[config.mk]
export PLATFORM = ihp-sg13g2
export DESIGN_NAME = mem_wb_align
export DESIGN_NICKNAME = d
export VERILOG_FILES = /design/src/rtl/mem_wb_align.sv
export SDC_FILE = /design/constraint.sdc
export NUM_CORES = 1
export LEC_CHECK = 0
export BUFFER_PORTS_ARGS = -buffer_cell sg13g2_buf_2
export CAP_MARGIN = 20
export CORE_ASPECT_RATIO = 0.9
export CORE_MARGIN = 25
export CORE_UTILIZATION = 45
export CTS_CLUSTER_DIAMETER = 60
export CTS_CLUSTER_SIZE = 4
export DETAILED_ROUTE_END_ITERATION = 7
export MAX_ROUTING_LAYER = Metal4
export PLACE_DENSITY_LB_ADDON = 0.3
export SETUP_SLACK_MARGIN = 0.2
export SLEW_MARGIN = 20
export SYNTH_ARGS = -nofsm -noshare
export SYNTH_HDL_FRONTEND = slang
export SYNTH_SLANG_ARGS = --single-unit
[constraint.sdc]
create_clock -name clk -period 1.7 [get_ports clk]
set_input_delay 0.085 -clock clk [delete_from_list [all_inputs] [get_ports clk]]
set_output_delay 0.085 -clock clk [all_outputs]
set_load 0.01 [all_outputs]
[src/rtl/mem_wb_align.sv]
// MEM/WB stage: extracts and extends the addressed load sub-word, selects load or ALU
// data, and registers the writeback record along with a retired-instruction counter.
module mem_wb_align #(
    parameter int XLEN  = 64,
    parameter int CNT_W = 64
) (
    input  logic             clk,
    input  logic             reset,
    input  logic             stall,
    input  logic             flush,
    input  logic             mem_stall,
    input  logic             mem_valid,
    input  logic [XLEN-1:0]  mem_pc,
    input  logic [31:0]      mem_instr,
    input  logic [4:0]       mem_rd,
    input  logic             mem_wen,
    input  logic             mem_is_load,
    input  logic [2:0]       mem_ld_funct,
    input  logic [2:0]       mem_addr_lo,
    input  logic [XLEN-1:0]  mem_alu_result,
    input  logic [XLEN-1:0]  mem_rdata,
    output logic             wb_valid,
    output logic [XLEN-1:0]  wb_pc,
    output logic [31:0]      wb_instr,
    output logic [4:0]       wb_rd,
    output logic             wb_wen,
    output logic [XLEN-1:0]  wb_wdata,
    output logic             wb_misalign,
    output logic [CNT_W-1:0] commit_count
);

    logic [XLEN-1:0] raw;
    logic [XLEN-1:0] ld_data;
    logic            misalign;
    logic [XLEN-1:0] wdata_next;
    logic            wen_next;

    assign raw = mem_rdata >> {mem_addr_lo, 3'b000};

    always_comb begin
        ld_data = raw;
        case (mem_ld_funct)
            3'b000:  ld_data = {{(XLEN-8){raw[7]}}, raw[7:0]};
            3'b001:  ld_data = {{(XLEN-16){raw[15]}}, raw[15:0]};
            3'b010:  ld_data = {{(XLEN-32){raw[31]}}, raw[31:0]};
            3'b100:  ld_data = {{(XLEN-8){1'b0}}, raw[7:0]};
            3'b101:  ld_data = {{(XLEN-16){1'b0}}, raw[15:0]};
            3'b110:  ld_data = {{(XLEN-32){1'b0}}, raw[31:0]};
            default: ld_data = raw;
        endcase
    end

    // funct3[1:0] encodes the access size for both signed and unsigned loads
    always_comb begin
        misalign = 1'b0;
        if (mem_is_load) begin
            case (mem_ld_funct[1:0])
                2'b00:   misalign = 1'b0;
                2'b01:   misalign = mem_addr_lo[0];
                2'b10:   misalign = |mem_addr_lo[1:0];
                default: misalign = |mem_addr_lo;
            endcase
        end
    end

    always_comb begin
        wdata_next = mem_alu_result;
        if (mem_is_load) begin
            wdata_next = misalign ? '0 : ld_data;
        end
        wen_next = mem_wen & (mem_rd != 5'd0) & ~misalign;
    end

    always_ff @(posedge clk) begin
        if (reset) begin
            wb_valid     <= 1'b0;
            wb_pc        <= '0;
            wb_instr     <= '0;
            wb_rd        <= '0;
            wb_wen       <= 1'b0;
            wb_wdata     <= '0;
            wb_misalign  <= 1'b0;
            commit_count <= '0;
        end else if (flush || (!stall && (mem_stall || !mem_valid))) begin
            wb_valid    <= 1'b0;
            wb_pc       <= '0;
            wb_instr    <= '0;
            wb_rd       <= '0;
            wb_wen      <= 1'b0;
            wb_wdata    <= '0;
            wb_misalign <= 1'b0;
        end else if (!stall) begin
            // Misaligned loads still retire so the trace stays complete
            wb_valid     <= 1'b1;
            wb_pc        <= mem_pc;
            wb_instr     <= mem_instr;
            wb_rd        <= mem_rd;
            wb_wen       <= wen_next;
            wb_wdata     <= wdata_next;
            wb_misalign  <= misalign;
            commit_count <= commit_count + CNT_W'(1);
        end
    end

endmodule

After elaboration in Yosys (flattened, before gate mapping)

Cells that the tools add are included.

Eq/ne operators: 7
Bitwise operators: 5
Shift-type cells: 1
Reduce and logical (&&, ||, !) cells: 12
$add $sub $neg: 1
Muxes and demuxes: 5

Operators by type and width:

| kind                    | number |
|---|---|
| $pmux W64 S6            | 1 |
| $mux W64                | 2 |
| $add A64 B1 Y64 const B | 1 |
| $shr A64 B6 Y64         | 1 |
| $eq A3 B3 Y1 const B    | 3 |
| $reduce_bool A5 Y1      | 1 |
| $reduce_or A2 Y1        | 2 |
| $eq A3 B1 Y1 const B    | 1 |
| $eq A3 B2 Y1 const B    | 1 |
| $logic_not A3 Y1        | 1 |
| $not A1 Y1              | 3 |
| $pmux W1 S3             | 1 |
| $reduce_or A3 Y1        | 1 |
| $and A1 B1 Y1           | 2 |
| $eq A2 B1 Y1 const B    | 1 |
| $eq A2 B2 Y1 const B    | 1 |
| $logic_not A1 Y1        | 2 |
| $logic_not A2 Y1        | 1 |
| $logic_or A1 B1 Y1      | 2 |
| $reduce_and A2 Y1       | 1 |
| $logic_and A1 B1 Y1     | 1 |
| $mux W1                 | 1 |

Input port bits: 243
Word-level logic and storage cells: 39
Register bits: 232
Output and inout bits: 232

Logic depth before layout (Yosys ltp)

Gate-level depths: netlist (run 1).

Depth in word-level cells: 6
Gate-level depth with buffers: 10
Depth with buffers taken out: 6

Worst setup path before layout (run 1)

OpenSTA, ideal clock, no wires.

Path type: register to register
Start: reg commit_count[23]
End: reg commit_count[59]
Path slack: 0.140 ns
Cell stages (with the launch flop): 10
Data arrival time: 1.438 ns
Cells stage by stage: dfrbpq_1 > and4_1 > buf_2 > nand4_1 > or4_1 > buf_4 > or4_1 > buf_4 > nor3_2 > mux2_1

Longest elaborated chain between the ends: 1

RTL lines:

| item                   | line | RTL |
|---|---|---|
| start, declared        | 29   | `output logic [CNT_W-1:0] commit_count` |
| start signal, assigned | 101  | `commit_count <= commit_count + CNT_W'(1);` |
| $add A64 B1 Y64        | 101  |  |

No other way between the ends.
A chain may end at the register's enable or synchronous reset.

Worst setup path in the final report (run 1)

Start: in reset
End: reg wb_wdata[56]

Longest elaborated chain between the ends: 1

RTL lines:

| item                       | line | RTL |
|---|---|---|
| start, declared            | 8    | `input logic reset,` |
| $reduce_or A2 Y1 (no line) | n/a  |  |
| end signal, assigned       | 99   | `wb_wdata <= wdata_next;` |
| end, declared              | 27   | `output logic [XLEN-1:0] wb_wdata,` |

No other way between the ends.

==> results of run 1 <==
-- per-stage QoR --
stage	setup slack [ns]	cell area [sq um]	hold slack (ns)	instances
floorplan	0.1763	25220	0.2015	1665
global placement	0.1422	29800	0.2701	2196
detailed placement	0.09886	29800	0.2749	2196
CTS	0.2008	36510	0.002794	2474
global route	0.08220	36910	0.01423	2508
finish	0.1906	36910	0.04328	2508
-- cell usage in the layout (no fill, tap or decap), drive strengths merged, types with 8 or more instances in the layout --
cell type,instances
buf,796
tiehi,232
dfrbpq,232
a21oi,218
nor2,183
dlygate4sd3,173
and2,123
nand2,99
o21ai,96
mux2,64
a221oi,28
a21o,25
nor2b,25
a22oi,24
nand4,22
inv,21
xnor2,20
xor2,19
mux4,17
nand3,17
nor3,15
nand2b,14
or3,10
or4,8
or2,8
-- cells by family after synthesis --
kind of cell | Yosys count | synth area share, %
AND/OR/NAND/NOR | 543 | 20.01
AO/OA/AOI/OAI | 391 | 16.35
flip-flops | 232 | 48.34
buffers and inverters | 147 | 5.178
multiplexers | 81 | 7.693
XOR/XNOR | 39 | 2.408
other | 1 | 0.03087
-- what timing repair did --
action	CTS	global route
setup buffers	17	34
hold buffers	173	0
hold endpoints to repair	169	0
gates resized for setup	7	39
setup endpoints to repair	29	51
pin swaps	14	24
-- how the worst min path moves through the flow --
| stage | startpoint | end | slack (ns) | depth (start not counted) |
|---|---|---|---|---|
| 5_1_grt | mem_rdata[59] | wb_wdata[59] | 0.01 | 4 |
| 4_1_cts | mem_rdata[57] | wb_wdata[57] | 0.003 | 4 |
| 3_3_place_gp | mem_pc[26] | wb_pc[26] | 0.27 | 3 |
| 2_1_floorplan | mem_pc[26] | wb_pc[26] | 0.20 | 2 |
| 6_report | mem_rdata[59] | wb_wdata[59] | 0.04 | 4 |
| 3_5_place_dp | mem_pc[26] | wb_pc[26] | 0.27 | 3 |
-- synthesized netlist by cell type, types with 3 or more instances --
cell        n
dfrbpq_1  232
a21oi_1   216
nor2_1    181
and2_1    122
nand2_1    99
o21ai_1    96
buf_1      94
mux2_1     64
a221oi_1   28
a21o_1     25
a22oi_1    24
nor2b_1    24
buf_2      22
nand4_1    22
xnor2_1    20
xor2_1     19
inv_1      18
mux4_1     17
nand3_1    17
nand2b_1   14
nor3_1     11
buf_4      10
or4_1       8
and4_1      7
or2_1       7
or3_2       7
and3_1      4
nor3_2      4
nor4_2      4
or3_1       3
-- layout make-up --
| class | instances | area [sq um] | share of cell area [%] |
|---|---|---|---|
| timing repair buffer | 884 | 9027 | 24.45 |
| clock inverter | 3 | 18.14 | 0.04915 |
| clock buffer | 85 | 3681 | 9.973 |
| inverter | 18 | 97.98 | 0.2654 |
| multi-input combinational | 1054 | 11000 | 29.81 |
| tie | 232 | 1684 | 4.561 |
| sequential | 232 | 11400 | 30.89 |
-- routing by layer --
metal   wire length, um  part of all wire (%)  GRT usage (%)
Metal4             4527                   5.5         0.7824
Metal3            33580                    41          19.22
Metal2            44030                    54          35.04
Metal5                0                     0              -
-- sequential cells by signal (all words and copies together), names as in the netlist --
name	cells
wb_wen	1
wb_rd	5
wb_instr	32
wb_valid	1
wb_misalign	1
wb_pc	64
wb_wdata	64
commit_count	64
-- worst min-delay path, delay by kind of cell --
kind,cells,cell delay (ns)
AO/OA/AOI/OAI,2,0.15
buffers and inverters,1,0.10
AND/OR/NAND/NOR,1,0.05
-- where the power goes --
group          total [mW]  switching (mW)  internal [mW]
sequential           7.57          0.0382           7.53
combinational        1.46           0.749          0.712
clock                9.33            2.45           6.88
total                18.4            3.24           15.1
==> impl_metrics.toml, run 1 <==
[timing]
tightest_slew_ns = 0.3812
drv_fanout = 1
setup_tns_ns = 0
drv_slew = 0
finalCriticalPeriod_ns = 1.509
relSlewSlack_pct = 84.80
hold_viol = 0
fin_skew_ns = 0.005759
setup_viol = 0
period_share_pct = 88.79
fmax_mhz = 662.5
rsz0062_at_grt = "true"

[worst_setup_path]
path_depth = 9
r2r-end = "commit_count[52]"
worstSetupStartpoint = "reset"
regToRegSetupSlack_ns = 0.21
slowest_stage = "dlygate4sd3_1"
crit_arrival_ns = 1.77
crit_path_start_kind = "input port"
r2r-start = "commit_count[28]"
cp.buffers_inverters = 5
reg2reg_depth = 8
crit_path_max_fanout = 8
end_kind = "flop"
worst_path_largest_cell_delay_ns = 0.42
cp_top_family = "buffers and inverters"
crit_type = "in -> reg"
path_cells = "dlygate4sd3_1 > buf_2 > nor2_1 > and2_2 > buf_2 > buf_1 > o21ai_1 > a21oi_1 > dlygate4sd3_1"
cp_data_required_time_ns = 1.96
crit_end = "wb_wdata[56]"

[clock_tree]
h-tree-depth = 4
clk_pin_slew_ns = 0.02
clockBufferDepth = 3
clock_sinks = 232
cts_tree = "done"
cts_root_buf = "buf_8"
cts_buffers = 76
clock_latency_ns = 0.38

[run_status]
outcome = "finished, violations left"
failed_checks = "fanout limit"

[route]
num_vias = 14702
drt-total-wl_um = 82140
drtIter0Drc = 1339
wire_per_inst_um = 32.75
drc_errors = 0
first_pass_iters = 5
vias_per_cell = 5.862
ant_nets = 0

[floorplan]
dieArea_sq_um = 77650
coreArea_sq_um = 50900
dieHeight_um = 266.9
die_x_um = 291.0
io_pins = 475
start_util_pct = 46.19
rows = 56
nWellTaps = 0

[power_and_ir_drop]
irDropWorstVdd_mv = 14.07
p_total_mw = 18.36
p_per_area_nw_per_um2 = 497.4
p_leak_nw = 1224

[global_route]
grt_start_max_net_pins = 17
grt_pass1_vias = 14561
grt_pass1_wl_um = 118100
antenna_found_initial = 0
grt_use_total_pct = 18.42
overflow = 0

[final_layout]
drive_gt1_share_pct = 26.04
area_growth_pct = 56.98
fill_cells = 2136
final_util_pct = 72.52
fin_nets = 2741
antenna_cells = 0

[yosys]
ys_types = 40
yosysSeqAreaShare_pct = 48.34
syn_area_sq_um = 23510
yosysTopAreaCell = "dfrbpq_1"
syn_area_per_cell_sq_um = 16.40
synth_area_leaders = "dfrbpq_1, a21oi_1, nor2_1, mux2_1, and2_1"
ys_ff_latch = 232
synth_top_area_share_pct = 48.34
synth_cells = 1434
yosysWarnings = 1
synth_top_flop_cell = "dfrbpq_1"

[placed_design]
gp_congestion = 0.7853
dpl.hpwl_um = 59640
portBuffers = 474

[job]
cap_violations = 0

[worst_hold_path]
hold_path_class = "in -> reg"
Power figures use the tool's default switching activity.
==> inputs of run 2 (changes only) <==
--- a/config.mk
+++ b/config.mk
@@ -15,7 +15,6 @@
 export DETAILED_ROUTE_END_ITERATION = 7
 export MAX_ROUTING_LAYER = Metal4
 export PLACE_DENSITY_LB_ADDON = 0.3
-export SETUP_SLACK_MARGIN = 0.2
 export SLEW_MARGIN = 20
 export SYNTH_ARGS = -nofsm -noshare
 export SYNTH_HDL_FRONTEND = slang
==> constraint.sdc (replaced) <==
create_clock -name clk -period 1.7 [get_ports clk]
set_input_delay 0 -clock clk [delete_from_list [all_inputs] [get_ports clk]]
set_output_delay 0 -clock clk [all_outputs]
set_load 0.01 [all_outputs]
==> impl_metrics.toml, run 2 (synthesis gave the netlist of run 1 again) <==
[run_status]
outcome = "finished, violations left"
failed_checks = "hold timing, fanout limit"

[final_layout]
regArea_sq_um = 11370
final_util_pct = 71.94
area_growth_pct = 55.74
largestRegisters = "commit_count: 64 flops, wb_pc: 64 flops, wb_wdata: 64 flops"
layout_common_cells = "buf_2, dfrbpq_1, tiehi"
antenna_cells = 0
finalInstanceArea_sq_um = 36620
fill_cells = 2197
layout.cells.non_filler = 2476
fin_nets = 2711
final_common_cell = "buf_2"
multi_input_area_sq_um = 10940
drive_gt1_share_pct = 24.19

[floorplan]
dieHeight_um = 266.9
coreArea_sq_um = 50900
dieArea_sq_um = 77650
die_x_um = 291.0
nWellTaps = 0
io_pins = 475
rows = 56
start_util_pct = 46.19

[global_route]
grt_pass1_vias = 14626
antenna_found_initial = 0
grt_start_max_net_pins = 17
grt_pass1_wl_um = 116900
overflow = 0
grt_use_total_pct = 18.21

[route]
drc_errors = 0
first_pass_iters = 5
ant_nets = 0
num_vias = 14642
vias_per_cell = 5.914
wire_per_inst_um = 32.65
drt-total-wl_um = 80840
drtIter0Drc = 1168

[timing]
setup_viol = 0
drv_fanout = 1
fmax_mhz = 614.1
tightest_slew_ns = 0.3582
relSlewSlack_pct = 85.72
period_share_pct = 95.79
fin_skew_ns = 0.006281
drv_slew = 0
finalCriticalPeriod_ns = 1.628
setup_tns_ns = 0
hold_viol = 1
hold_ws_ns = -0.003574

[worst_hold_path]
hold_path_class = "in -> reg"

[worst_setup_path]
crit_type = "in -> reg"
slowest_stage = "dlygate4sd3_1"
worst_path_largest_cell_delay_ns = 0.41
crit_arrival_ns = 1.89
cp.buffers_inverters = 6
cp_top_family = "buffers and inverters"
end_kind = "flop"
cp_data_required_time_ns = 1.96
path_cells = "dlygate4sd3_1 > buf_2 > buf_2 > nand2b_1 > a21oi_1 > a21o_1 > a221oi_1 > buf_2 > buf_1 > a21o_1 > a21oi_1 > dlygate4sd3_1"
timing.critical_path.mode_cell = "buf_2"
crit_path_start_kind = "input port"
crit_path_max_fanout = 8

[clock_tree]
cts_buffers = 77
cts_tree = "done"
clockBufferDepth = 3
h-tree-depth = 4
cts_root_buf = "buf_8"
clock_sinks = 232
clock_latency_ns = 0.38
clk_pin_slew_ns = 0.02

[placed_design]
dp_cells = 2195
dpl.hpwl_um = 59380
placed_cell_area_sq_um = 29770
gp_congestion = 0.7982
portBuffers = 474

[power_and_ir_drop]
irDropWorstVdd_mv = 20.63
p_per_area_nw_per_um2 = 500.5
p_leak_nw = 1230

[job]
cap_violations = 0
[run 2: cell count changes in the layout (fill, tap and decap cells not counted), moves of 4 or more]
cell	before	now
dlygate4sd3_1	173	191
dfrbpq_2	21	0
buf_8	7	3
dfrbpq_1	211	232
buf_2	504	488
buf_1	201	171
[run 2: layout make-up]
type / instances / area share [%]
clock inverters: 6 / 0.09909
flip-flops and latches: 232 / 31.03
inverters: 18 / 0.2675
clock buffers: 81 / 9.973
multi-input cells: 1054 / 29.87
repair buffers: 853 / 24.16
tie cells: 232 / 4.598
[run 2: tightest hold or removal path, cell delays in order]
cell     delay [ns]
buf_2          0.07
nor2_1         0.05
nand2_1        0.15
a21oi_1        0.06
[run 2: metal layers]
metal   wire length [um]  global-route usage (%)
Metal2             41200                   33.30
Metal3             33770                   19.40
Metal4              5859                   1.625
Metal5                 0                       -
[run 2: where the power goes]
group	switching [mW]	internal (mW)
Sequential	0.0372	7.53
Clock	2.43	6.86
Combinational	0.754	0.725
Total	3.22	15.1
[run 2: per-stage QoR]
stage / setup WS [ns] / total power, mW
2_1_floorplan: 0.1402 / 8.220
4_1_cts: 0.03184 / 18.26
3_3_place_gp: 0.1373 / 8.712
3_5_place_dp: 0.07042 / 8.733
5_1_grt: -0.007836 / 18.72
6_report: 0.07163 / 18.33
[run 2: worst paths after layout]
path | from | to | slack (ns) | cells past startpoint
worst max-delay path | mem_ld_funct[1] | wb_wdata[57] | 0.07 | 12
worst min-delay path | flush | wb_misalign | -0.004 | 4
worst max register to register | commit_count[21] | commit_count[59] | 0.08 | 7
worst min register to register | wb_misalign | wb_misalign | 0.31 | 2
[run 2: timing repair]
item                                    4_1_cts  5_1_grt
endpoints found under the setup margin        0       16
hold endpoints to repair                    181        0
setup buffers                                 0        3
hold buffers                                191        0
resized for setup                             0        8
